==> src/rtl/sprite_scan_store.sv <==
// sprite_scan_store: scans NUM_OAM OAM entries per line, buffers up to MAX_SPRITES hits, answers per-pixel X queries.
// Optional sticky overflow flag: define SPRITE_OVERFLOW_EN.
module sprite_scan_store #(
  parameter int NUM_OAM     = 40,
  parameter int MAX_SPRITES = 10,
  parameter int IDX_W       = 6,
  parameter int X_W         = 8
) (
  input  logic             clk1,
  input  logic             reset_video,
  input  logic             scan_start,
  input  logic [7:0]       ly,
  input  logic             ff40_d1,
  input  logic             ff40_d2,
  output logic             oam_rd,
  output logic [IDX_W-1:0] oam_addr,
  input  logic             oam_valid,
  input  logic [7:0]       oam_y,
  input  logic [X_W-1:0]   oam_x,
  output logic             scanning,
  output logic             scan_done,
  output logic [4:0]       sprite_count,
  input  logic [X_W-1:0]   query_x,
  output logic             match_valid,
  output logic [3:0]       match_slot,
  output logic [IDX_W-1:0] match_idx,
  output logic [3:0]       match_row,
  input  logic             slot_clear,
  input  logic [3:0]       slot_clear_id,
  output logic             overflow
);
  typedef enum logic [1:0] {IDLE, SCAN, DONE} state_t;
  state_t                 state;
  logic [7:0]             ly_q;
  logic                   tall_q;
  logic [MAX_SPRITES-1:0] valid;
  logic [IDX_W-1:0]       slot_idx [MAX_SPRITES];
  logic [X_W-1:0]         slot_x   [MAX_SPRITES];
  logic [3:0]             slot_row [MAX_SPRITES];
  logic [7:0]             row;
  logic                   hit, full, take, last;
  // Row wraps in 8 bits, so off-screen Y values land far above the height limit.
  assign row  = ly_q + 8'd16 - oam_y;
  assign hit  = ff40_d1 && row < (tall_q ? 8'd16 : 8'd8);
  assign full = sprite_count >= 5'(MAX_SPRITES);
  assign take = state == SCAN && oam_valid && hit;
  assign last = oam_addr == IDX_W'(NUM_OAM - 1);
  always_ff @(posedge clk1 or posedge reset_video) begin
    if (reset_video) begin
      state        <= IDLE;
      valid        <= '0;
      sprite_count <= 5'd0;
      oam_rd       <= 1'b0;
      oam_addr     <= '0;
      scanning     <= 1'b0;
      scan_done    <= 1'b0;
      ly_q         <= 8'd0;
      tall_q       <= 1'b0;
    end else if (scan_start) begin
      state        <= SCAN;
      valid        <= '0;
      sprite_count <= 5'd0;
      oam_rd       <= 1'b1;
      oam_addr     <= '0;
      scanning     <= 1'b1;
      scan_done    <= 1'b0;
      ly_q         <= ly;
      tall_q       <= ff40_d2;
    end else if (state == SCAN) begin
      if (oam_valid) begin
        if (hit && !full) begin
          for (int i = 0; i < MAX_SPRITES; i++)
            if (sprite_count == 5'(i)) valid[i] <= 1'b1;
          sprite_count <= sprite_count + 5'd1;
        end
        if (last) begin
          state     <= DONE;
          oam_rd    <= 1'b0;
          scanning  <= 1'b0;
          scan_done <= 1'b1;
        end else
          oam_addr <= oam_addr + 1'b1;
      end
    end else begin
      scan_done <= 1'b0;
      state     <= IDLE;
      for (int i = 0; i < MAX_SPRITES; i++)
        if (slot_clear && slot_clear_id == 4'(i)) valid[i] <= 1'b0;
    end
  end
  always_ff @(posedge clk1)
    for (int i = 0; i < MAX_SPRITES; i++)
      if (take && !full && sprite_count == 5'(i)) begin
        slot_idx[i] <= oam_addr;
        slot_x[i]   <= oam_x;
        slot_row[i] <= row[3:0];
      end
  // Scan high to low so the lowest matching slot is the one left standing.
  always_comb begin
    match_valid = 1'b0;
    match_slot  = 4'd0;
    match_idx   = '0;
    match_row   = 4'd0;
    for (int i = MAX_SPRITES - 1; i >= 0; i--)
      if (valid[i] && slot_x[i] == query_x) begin
        match_valid = 1'b1;
        match_slot  = 4'(i);
        match_idx   = slot_idx[i];
        match_row   = slot_row[i];
      end
  end
`ifdef SPRITE_OVERFLOW_EN
  always_ff @(posedge clk1 or posedge reset_video)
    if (reset_video) overflow <= 1'b0;
    else if (scan_start) overflow <= 1'b0;
    else if (take && full) overflow <= 1'b1;
`else
  assign overflow = 1'b0;
`endif
endmodule

==> config.mk <==
export PLATFORM = ihp-sg13g2
export DESIGN_NAME = sprite_scan_store
export DESIGN_NICKNAME = d
export VERILOG_FILES = /design/src/rtl/sprite_scan_store.sv
export SDC_FILE = /design/constraint.sdc
export NUM_CORES = 1
export LEC_CHECK = 0
export BUFFER_PORTS_ARGS = -buffer_cell sg13g2_buf_2
export CAP_MARGIN = 5
export CORE_MARGIN = 25
export CORE_UTILIZATION = 30
export DETAILED_ROUTE_END_ITERATION = 10
export GPL_TIMING_DRIVEN = 0
export PLACE_DENSITY_LB_ADDON = 0.3
export REMOVE_ABC_BUFFERS = 1
export SLEW_MARGIN = 20
export SYNTH_ARGS = -nofsm -noshare
export SYNTH_HDL_FRONTEND = slang
export SYNTH_SLANG_ARGS = --single-unit
==> constraint.sdc <==
create_clock -name clk1 -period 1.65 [get_ports clk1]
set_input_delay 0 -clock clk1 [delete_from_list [all_inputs] [get_ports clk1]]
set_output_delay 0 -clock clk1 [all_outputs]
set_load 0.1 [all_outputs]
==> results of run 1 <==
-- final cells by class --
type	instances	area, sq um	share of cell area, %
flip-flops and latches	213	10470	39.42
multi-input cells	645	8170	30.77
repair buffers	302	4981	18.76
clock buffers	34	1412	5.316
tie cells	181	1314	4.947
inverters	38	208.7	0.7858
-- through the flow --
stage	cells	setup slack [ps]	setup TNS, ps	area, sq um
6_report	1413	-311.3	-14620	26550
5_1_grt	1413	-510.8	-42820	26550
4_1_cts	1401	-324.5	-18120	25980
3_5_place_dp	1261	-1124	-146750	21320
3_3_place_gp	1148	-2364	-403340	20500
2_1_floorplan	1077	-966.1	-182540	19860
-- cell usage in the layout (no fill, tap or decap), drive strengths merged, types with 7 or more instances in the layout --
master       netlist  final
nor3              26     26
nand2             64     64
dfrbpq           213    213
xnor2             82     82
nor2              25     25
mux2             155    155
nand3b            10     10
a21oi             36     36
nor2b             30     30
inv               38     38
buf               87    310
xor2              13     13
nor4              12     12
dlygate4sd3        0     26
a21o               7      7
nand4             27     27
o21ai             77     77
tiehi              1    180
a221oi            19     19
nand2b            30     30
nand3             22     22
-- tightest hold or removal path: cells and delay by family --
| kind | cells | cell delay (ps) |
|---|---|---|
| AOI/OAI and AO/OA | 1 | 80 |
| buffers and inverters | 2 | 110 |
| and+or+nand+nor | 1 | 70 |
-- state kept, by name (all words and copies together) (netlist names) --
register,count
slot_idx,60
tall_q,1
slot_row,40
valid,10
state,1
slot_x,80
scan_done,1
sprite_count,5
ly_q,8
scanning,1
oam_addr,6
-- routing by layer --
layer	wire length, microns	global-route usage, %	up-vias
Metal5	0	0	-
Metal4	1378	0.1690	0
Metal3	21900	10.96	131
Metal2	23530	15.11	3664
Metal1	-	-	4244
-- final timing paths --
kind	endpoint	cells after the start	startpoint	slack, ps
worst max-delay path	match_idx[0]	12	slot_x[7][7]$_DFFE_PP_	-310
worst min-delay path	valid[6]$_DFFE_PP0P_	4	slot_clear	30
worst max register to register	slot_idx[8][5]$_DFFE_PP_	13	ly_q[1]$_DFFE_PP0P_	-160
worst min register to register	slot_row[2][2]$_DFFE_PP_	2	slot_row[2][2]$_DFFE_PP_	280
max in group asynchronous	sprite_count[0]$_DFFE_PP0P_	4	reset_video	1030
min in group asynchronous	state[0]$_DFFE_PP0P_	3	reset_video	180
-- repair_timing --
item / in CTS / in global routing
hold buffers: 25 / 1
setup endpoints to repair: 209 / 210
setup buffers: 88 / 27
pin swaps: 68 / 47
resized for setup: 304 / 73
endpoints found under the hold margin: 34 / 1
-- power breakdown --
part | internal (mW) | switching (mW)
Clock | 2.72 | 1.54
Combinational | 0.299 | 0.394
Sequential | 7.22 | 0.0618
-- kinds of logic (layout without fill, tap and decap cells) --
kind of cell | after synthesis | in the layout | synth area share (%)
buf+inv | 125 | 374 | 6.307
flops | 213 | 213 | 53.26
compound gates | 139 | 139 | 7.095
xor+xnor | 95 | 95 | 7.039
other cells | 2 | 181 | 0.07409
mux | 155 | 155 | 14.37
simple gates | 256 | 256 | 11.86
==> results.toml, run 1 <==
[logic_synthesis]
netlist_area_sq_mm = 0.01959
synth-seq-area-share_pct = 53.26
synthTopCellsByArea = "dfrbpq_1 (53%), mux2_1 (14%), xnor2_1 (6.1%), o21ai_1 (3.6%), nand2_1 (2.4%)"
syn_avg_cell_area_sq_um = 19.89
yosysTopAreaCell = "dfrbpq_1"
synth_top_area_share_pct = 53.26
synthCells = 985
ys.flop_type = "dfrbpq_1"
yosysMostFrequentCell = "dfrbpq_1"
synthTopCellsByCount = "dfrbpq_1 (213), mux2_1 (154), xnor2_1 (82), o21ai_1 (77), nand2_1 (64)"
yosys_warnings = 1
ys_ff_latch = 213
synth_cell_types = 32

[clock_network]
cts_buffers = 32
clk_pin_slew_ps = 30
clkLatencyLatePin_ps = 300
cts_sinks = 213
clockBufferDepth = 3
cts_max_level = 2
cts_tree = "built"
root_buffer = "buf_8"

[setup_path]
path_buf_inv = 4
crit_chain = "xnor2_1, nand4_1, nor3_2, buf_8, nand2b_2, buf_8, buf_8, a221oi_1, o21ai_1, nand4_1, o21ai_1, buf_8"
critical_path_class = "reg -> out"
critPathMaxFanout = 8
critical-path-top-delay-family = "simple AND/OR/NAND/NOR gates"
end_kind = "output port"
max_stage_delay_ps = 210
start_kind = "flip-flop"
crit_top_cell = "buf_8"
cp.arrival_ps = 1960
slowest_stage = "nand4_1"
cp.required_ps = 1650

[timing]
finalSetupViolations = 199
max_slew.worst_pin.slew_ps = 395.7
drv_fanout = 0
fin_crit_ps = 1961
setup_ws_ps = -311.3
max_freq_ghz = 0.5099
rsz0062_at_grt = "true"
finalCritPeriodShare_pct = 118.9
drv_slew = 0
clock_skew_ps = 6.962
relSlewSlack_pct = 84.22
hold_viol_final = 0
timing.hold.ws_ps = 27.69

[job]
drv_cap = 0

[floorplan]
io_pins = 73
placeableCoreArea_sq_mm = 0.06455
row_count = 67
taps = 0
die_h_microns = 305.5
die_area_sq_mm = 0.09335
fp.dieW_microns = 305.5
initial_utilization_pct = 30.35

[detailed_routing]
dr.first_iter.drc_count = 364
wl_per_cell_microns = 33.13
vias = 8039
viasPerCell = 5.689
drc = 0
wirelength_mm = 46.81
dr.pass1.iters = 4
drt.antenna.violating_nets = 0

[finish]
nFillCells = 3796
drive_above_1_share_pct = 19.96
final_util_pct = 41.13
final_nets = 1456
antenna_cells = 0
area_growth_pct = 35.54

[place]
finalWeightedCongestion = 0.5078
portBuffers = 71
dp_hpwl_mm = 34.47

[outcome]
violations = "setup timing"
status = "finished, violations left"

[pwr]
vdd_drop_max_mv = 12.47
total_power_mw = 12.23
p_leak_nw = 2597
power.density_mw_per_mm2 = 460.7

[min_path]
hold_class = "in -> reg"

[grt]
grt_overflow = 0
track_usage_pct = 6.458
grt_max_degree = 9
grt_pass1_vias = 8528
antenna_found_initial = 0
grt_pass1_wl_mm = 67.57
(Power assumes the default switching activity.)
==> run 2, diff against run 1 <==
--- a/config.mk
+++ b/config.mk
@@ -10,7 +10,6 @@
 export CORE_MARGIN = 25
 export CORE_UTILIZATION = 30
 export DETAILED_ROUTE_END_ITERATION = 10
-export GPL_TIMING_DRIVEN = 0
 export PLACE_DENSITY_LB_ADDON = 0.3
 export REMOVE_ABC_BUFFERS = 1
 export SLEW_MARGIN = 20
==> constraint.sdc (replaced) <==
create_clock -name clk1 -period 2 [get_ports clk1]
set_input_delay 0 -clock clk1 [delete_from_list [all_inputs] [get_ports clk1]]
set_output_delay 0 -clock clk1 [all_outputs]
set_load 0.1 [all_outputs]
==> run 2 against run 1 <==
The flow now finishes without violations; cell count shrank 3.8%; combinational power shrank 26%; worst setup slack better by 380 ps; clock-buffer cell count unchanged; register-to-register slack better by 270 ps; core utilization shrank 3.5 points.
==> results.toml, run 2 (synthesized netlist as in run 1, its figures left out) <==
[outcome]
status = "finished, final reports clean"

[clock_network]
cts_tree = "built"
cts_buffers = 32
cts_sinks = 213
root_buffer = "buf_8"
clk_pin_slew_ps = 30
cts_max_level = 2
clockBufferDepth = 3
clkLatencyLatePin_ps = 300

[timing]
rsz0062_at_grt = "true"
finalSetupViolations = 0
max_freq_ghz = 0.5182
hold_viol_final = 0
fin_crit_ps = 1930
timing.hold.ws_ps = 12.70
setup_ws_ps = 70.28
max_slew.worst_pin.slew_ps = 370.3
finalCritPeriodShare_pct = 96.49
relSlewSlack_pct = 85.23
clock_skew_ps = 5.281
drv_fanout = 0
drv_slew = 0

[place]
finalWeightedCongestion = 0.5088
place_area_sq_mm = 0.02196
dp_hpwl_mm = 31.41
post-place-ws_ps = 84.32
portBuffers = 71

[grt]
grt_pass1_vias = 8199
use_metal3_pct = 9.861
use_metal2_pct = 12.98
grt_max_degree = 9
grt_pass1_wl_mm = 60.39
use_metal4_pct = 0
track_usage_pct = 5.641
grt_overflow = 0
busiest_layer = "Metal2"
antenna_found_initial = 0

[detailed_routing]
wirelength_mm = 40.74
viasPerCell = 5.608
routed-wl-metal4_microns = 347
metal2_length_mm = 20.82
dr.pass1.iters = 4
drt.antenna.violating_nets = 0
dr.first_iter.drc_count = 315
wl_per_cell_microns = 29.96
vias = 7627
drc = 0
metal3WireLength_mm = 19.57

[finish]
final_nets = 1403
area_growth_pct = 24.08
final_util_pct = 37.66
final_cell_area_sq_mm = 0.02431
largest_reg_flops = 80
largest_registers = "slot_x: 80 flops, slot_idx: 60 flops, slot_row: 40 flops"
largest_register = "slot_x"
final_common_cell = "dfrbpq_1"
layout_common_cells = "dfrbpq_1 (203), tiehi (180), mux2_1 (154)"
nFillCells = 4005
antenna_cells = 0
drive_above_1_share_pct = 14.71

[pwr]
vdd_drop_max_mv = 7.778
power.density_mw_per_mm2 = 412.2
p_leak_nw = 2670

[setup_path]
cp.required_ps = 2000
slowest_stage = "or3_2"
cp.arrival_ps = 1930
start_kind = "flip-flop"
critical_path_class = "reg -> out"
path_buf_inv = 4
end_kind = "output port"
critical-path-top-delay-family = "simple AND/OR/NAND/NOR gates"
crit_chain = "xnor2_1, nand4_1, buf_2, or3_2, nand2b_1, buf_8, buf_1, a221oi_1, nor3_2, nor2b_2, o21ai_1, buf_16"
critPathMaxFanout = 8
max_stage_delay_ps = 240

[floorplan]
initial_utilization_pct = 30.35
die_h_microns = 305.5
row_count = 67
fp.dieW_microns = 305.5
placeableCoreArea_sq_mm = 0.06455
io_pins = 73
taps = 0
die_area_sq_mm = 0.09335

[job]
drv_cap = 0

[min_path]
hold_class = "in -> reg"
==> run 2: stage by stage <==
| stage | total power, mW | setup TNS (ps) | instances |
|---|---|---|---|
| after detailed placement | 6.536 | 0 | 1273 |
| after floorplan | 6.340 | -111370 | 1077 |
| after CTS | 10.06 | 0 | 1343 |
| after global placement | 6.530 | 0 | 1273 |
| after global routing | 10.29 | -442.7 | 1360 |
| final | 10.02 | 0 | 1360 |
==> run 2: timing repair <==
item                       4_1_cts  5_1_grt
setup buffers                   10       17
hold buffers                    26        0
gates resized for setup          7       45
setup endpoints to repair       11       83
pin swaps                       11       37
hold endpoints to repair        40        0
==> run 2: power by group <==
| part | switching, mW | total (mW) | internal [mW] |
|---|---|---|---|
| Clock | 1.25 | 3.50 | 2.24 |
| Sequential | 0.0550 | 6.01 | 5.96 |
| Combinational | 0.295 | 0.513 | 0.218 |
| Total | 1.60 | 10.0 | 8.42 |
==> run 2: cell type report <==
cell class                      instances  area [sq um]  area share [%]
Clock buffer                           34          1412           5.807
Inverter                               38         206.8          0.8509
Multi-Input combinational cell        645          8011           32.96
Sequential cell                       213         10450           43.00
Tie cell                              181          1314           5.404
Timing Repair Buffer                  249          2912           11.98
==> run 2: path summary, 6_finish.rpt <==
path	startpoint	to	slack (ps)	cells after the start
max	slot_x[6][3]$_DFFE_PP_	match_idx[2]	70	12
min	slot_clear_id[2]	valid[9]$_DFFE_PP0P_	10	3
max reg2reg	ly_q[1]$_DFFE_PP0P_	slot_idx[2][0]$_DFFE_PP_	110	11
min reg2reg	slot_row[1][1]$_DFFE_PP_	slot_row[1][1]$_DFFE_PP_	280	2
max in group asynchronous	reset_video	valid[2]$_DFFE_PP0P_	1050	5
min in group asynchronous	reset_video	ly_q[1]$_DFFE_PP0P_	410	3
==> run 2: per-layer routing <==
layer   part of all wire, %  up-vias
Metal1                    -     4105
Metal2                   51     3468
Metal3                   48       54
Metal4                 0.85        0
Metal5                    0        -
==> run 2: worst register-to-register path: cells and delay by family (launching register included) <==
kind            cells  stage delay [ps]
compound gates      3              340
buf+inv             4              640
flops               1              210
mux                 2              340
simple gates        2              240
==> run 3, diff against run 2 <==
--- a/config.mk
+++ b/config.mk
@@ -10,6 +10,7 @@
 export CORE_MARGIN = 25
 export CORE_UTILIZATION = 30
 export DETAILED_ROUTE_END_ITERATION = 10
+export HOLD_SLACK_MARGIN = 0.1
 export PLACE_DENSITY_LB_ADDON = 0.3
 export REMOVE_ABC_BUFFERS = 1
 export SLEW_MARGIN = 20
==> run 3 against run 2 <==
Die area unchanged; largest cell class unchanged; register-to-register slack about the same; critical path depth is the same; sequential share of layout area shrank 0.20 points; first-iteration DRC count shrank 0.95%.
==> results.toml, run 3 (synthesized netlist as in run 1, its figures left out) <==
[place]
portBuffers = 71
dpl.cell_count = 1273
finalWeightedCongestion = 0.5088
place_area_sq_mm = 0.02196
dp_hpwl_mm = 31.41

[detailed_routing]
top_layer = "Metal4"
drt.antenna.violating_nets = 0
drc = 0
wirelength_mm = 40.84
metal3WireLength_mm = 19.59
metal2_length_mm = 20.81
routed-wl-metal4_microns = 431
wl_per_cell_microns = 29.87
dr.pass1.iters = 4
dr.first_iter.drc_count = 312
viasPerCell = 5.598
vias = 7652

[finish]
final_cell_area_sq_mm = 0.02442
final_cell_count_no_fill = 1367
drive_above_1_share_pct = 14.63
largest_reg_flops = 80
final_util_pct = 37.83
largest_registers = "slot_x: 80 flops, slot_idx: 60 flops, slot_row: 40 flops"
final_common_cell = "dfrbpq_1"
antenna_cells = 0
final_nets = 1410
area_growth_pct = 24.66
layout_common_cells = "dfrbpq_1 (203), tiehi (180), mux2_1 (154)"
largest_register = "slot_x"

[clock_network]
cts_sinks = 213
clockBufferDepth = 3
root_buffer = "buf_8"
cts_tree = "built"
cts_max_level = 2
clk_pin_slew_ps = 30
cts_buffers = 32
clkLatencyLatePin_ps = 310

[grt]
antenna_found_initial = 0
grt_overflow = 0
grt_pass1_vias = 8236
grt_max_degree = 9
track_usage_pct = 5.654
grt_pass1_wl_mm = 60.54

[floorplan]
taps = 0
fp.dieW_microns = 305.5
placeableCoreArea_sq_mm = 0.06455
die_area_sq_mm = 0.09335
io_pins = 73
row_count = 67
initial_utilization_pct = 30.35
die_h_microns = 305.5

[setup_path]
worstReg2RegEnd = "slot_idx[2][0]$_DFFE_PP_"
end_kind = "output port"
cp.required_ps = 2000
crit_chain = "xnor2_1, nand4_1, buf_2, or3_2, nand2b_1, buf_8, buf_1, a221oi_1, nor3_2, nor2b_2, o21ai_1, buf_16"
critical-path-top-delay-family = "simple AND/OR/NAND/NOR gates"
critPathMaxFanout = 8
max_stage_delay_ps = 240
path_buf_inv = 4
critical_path_class = "reg -> out"
cp.arrival_ps = 1930
start_kind = "flip-flop"
reg2regPathDepth = 11
r2r_start = "ly_q[1]$_DFFE_PP0P_"
slowest_stage = "or3_2"
r2r_setup_slack_ps = 120

[pwr]
p_sw_mw = 1.607
p_seq_share_pct = 59.9
total_power_mw = 10.03
internal_power_mw = 8.424
pwr-share-clk_pct = 34.9
p_sw_share_pct = 16.02
combPwrFrac_pct = 5.2
power.density_mw_per_mm2 = 410.9
vdd_drop_max_mv = 7.793
p_leak_nw = 2664

[min_path]
min_path_cells = 4
hold_start = "oam_y[3]"
hold_class = "in -> reg"
hold_end = "slot_row[1][3]$_DFFE_PP_"

[timing]
finalSetupViolations = 0
finalCritPeriodShare_pct = 96.60
drv_slew = 0
fin_crit_ps = 1932
drv_fanout = 0
clock_skew_ps = 6.893
relSlewSlack_pct = 85.19
max_freq_ghz = 0.5176
hold_viol_final = 0
rsz0062_at_grt = "true"
max_slew.worst_pin.slew_ps = 371.3

[job]
drv_cap = 0

[outcome]
status = "finished, final reports clean"
run 3: changes by cell type in the layout (fill, tap and decap cells not counted), sizes merged:
cell	before	now
dlygate4sd3	26	33
run 3: layout make-up:
cell class | instances | area [sq um]
inverter | 38 | 206.8
timing repair buffer | 256 | 3026
tie | 181 | 1314
sequential | 213 | 10450
fill | 4001 | 40130
multi-input combinational | 645 | 8011
clock buffer | 34 | 1412
run 3: worst max-delay path by stage:
stage / endpoint / depth (start not counted) / from / slack [ps]
3_3_place_gp: match_idx[5] / 13 / query_x[0] / 100
6_report: match_idx[2] / 12 / slot_x[6][3]$_DFFE_PP_ / 70
3_5_place_dp: match_idx[1] / 12 / query_x[3] / 80
4_1_cts: match_row[2] / 11 / slot_x[8][6]$_DFFE_PP_ / 2
2_1_floorplan: valid[3]$_DFFE_PP0P_ / 7 / scan_done$_DFFE_PP0P_ / -620
5_1_grt: match_row[1] / 11 / slot_x[6][7]$_DFFE_PP_ / -80
run 3: layer usage:
layer	GRT usage, %	vias up
Metal1	-	4116
Metal2	13.03	3482
Metal3	9.868	54
Metal4	0	0
Metal5	0	-
run 3: worst min-delay path, stage by stage:
cell and delay (ps):
buf_2 60, xor2_1 90, xnor2_1 150, o21ai_1 80
run 3: through the flow:
stage               TNS (ps)  setup WS (ps)  hold WS (ps)
detailed placement         0          84.32         172.5
global route          -442.7         -81.78         128.1
finish                     0          68.09         116.8
floorplan            -111370         -616.1         52.72
global placement           0          103.2         170.7
CTS                        0          2.259         100.4
run 3: timing repair:
item                                    in CTS  in global routing
hold buffers                                33                  0
endpoints found under the setup margin      11                 83
gates resized for setup                      7                 45
pin swaps                                   11                 37
hold endpoints to repair                    67                  0
gates cloned                                 0                  0
setup buffers                               10                 17
run 3: power by group through the flow:
stage          logic [mW]  clock network [mW]  registers [mW]
2_1_floorplan       0.275                   0            6.06
3_3_place_gp        0.472                   0            6.06
3_5_place_dp        0.475                   0            6.06
4_1_cts             0.521                3.53            6.01
5_1_grt             0.579                3.70            6.02
6_report            0.523                3.50            6.01
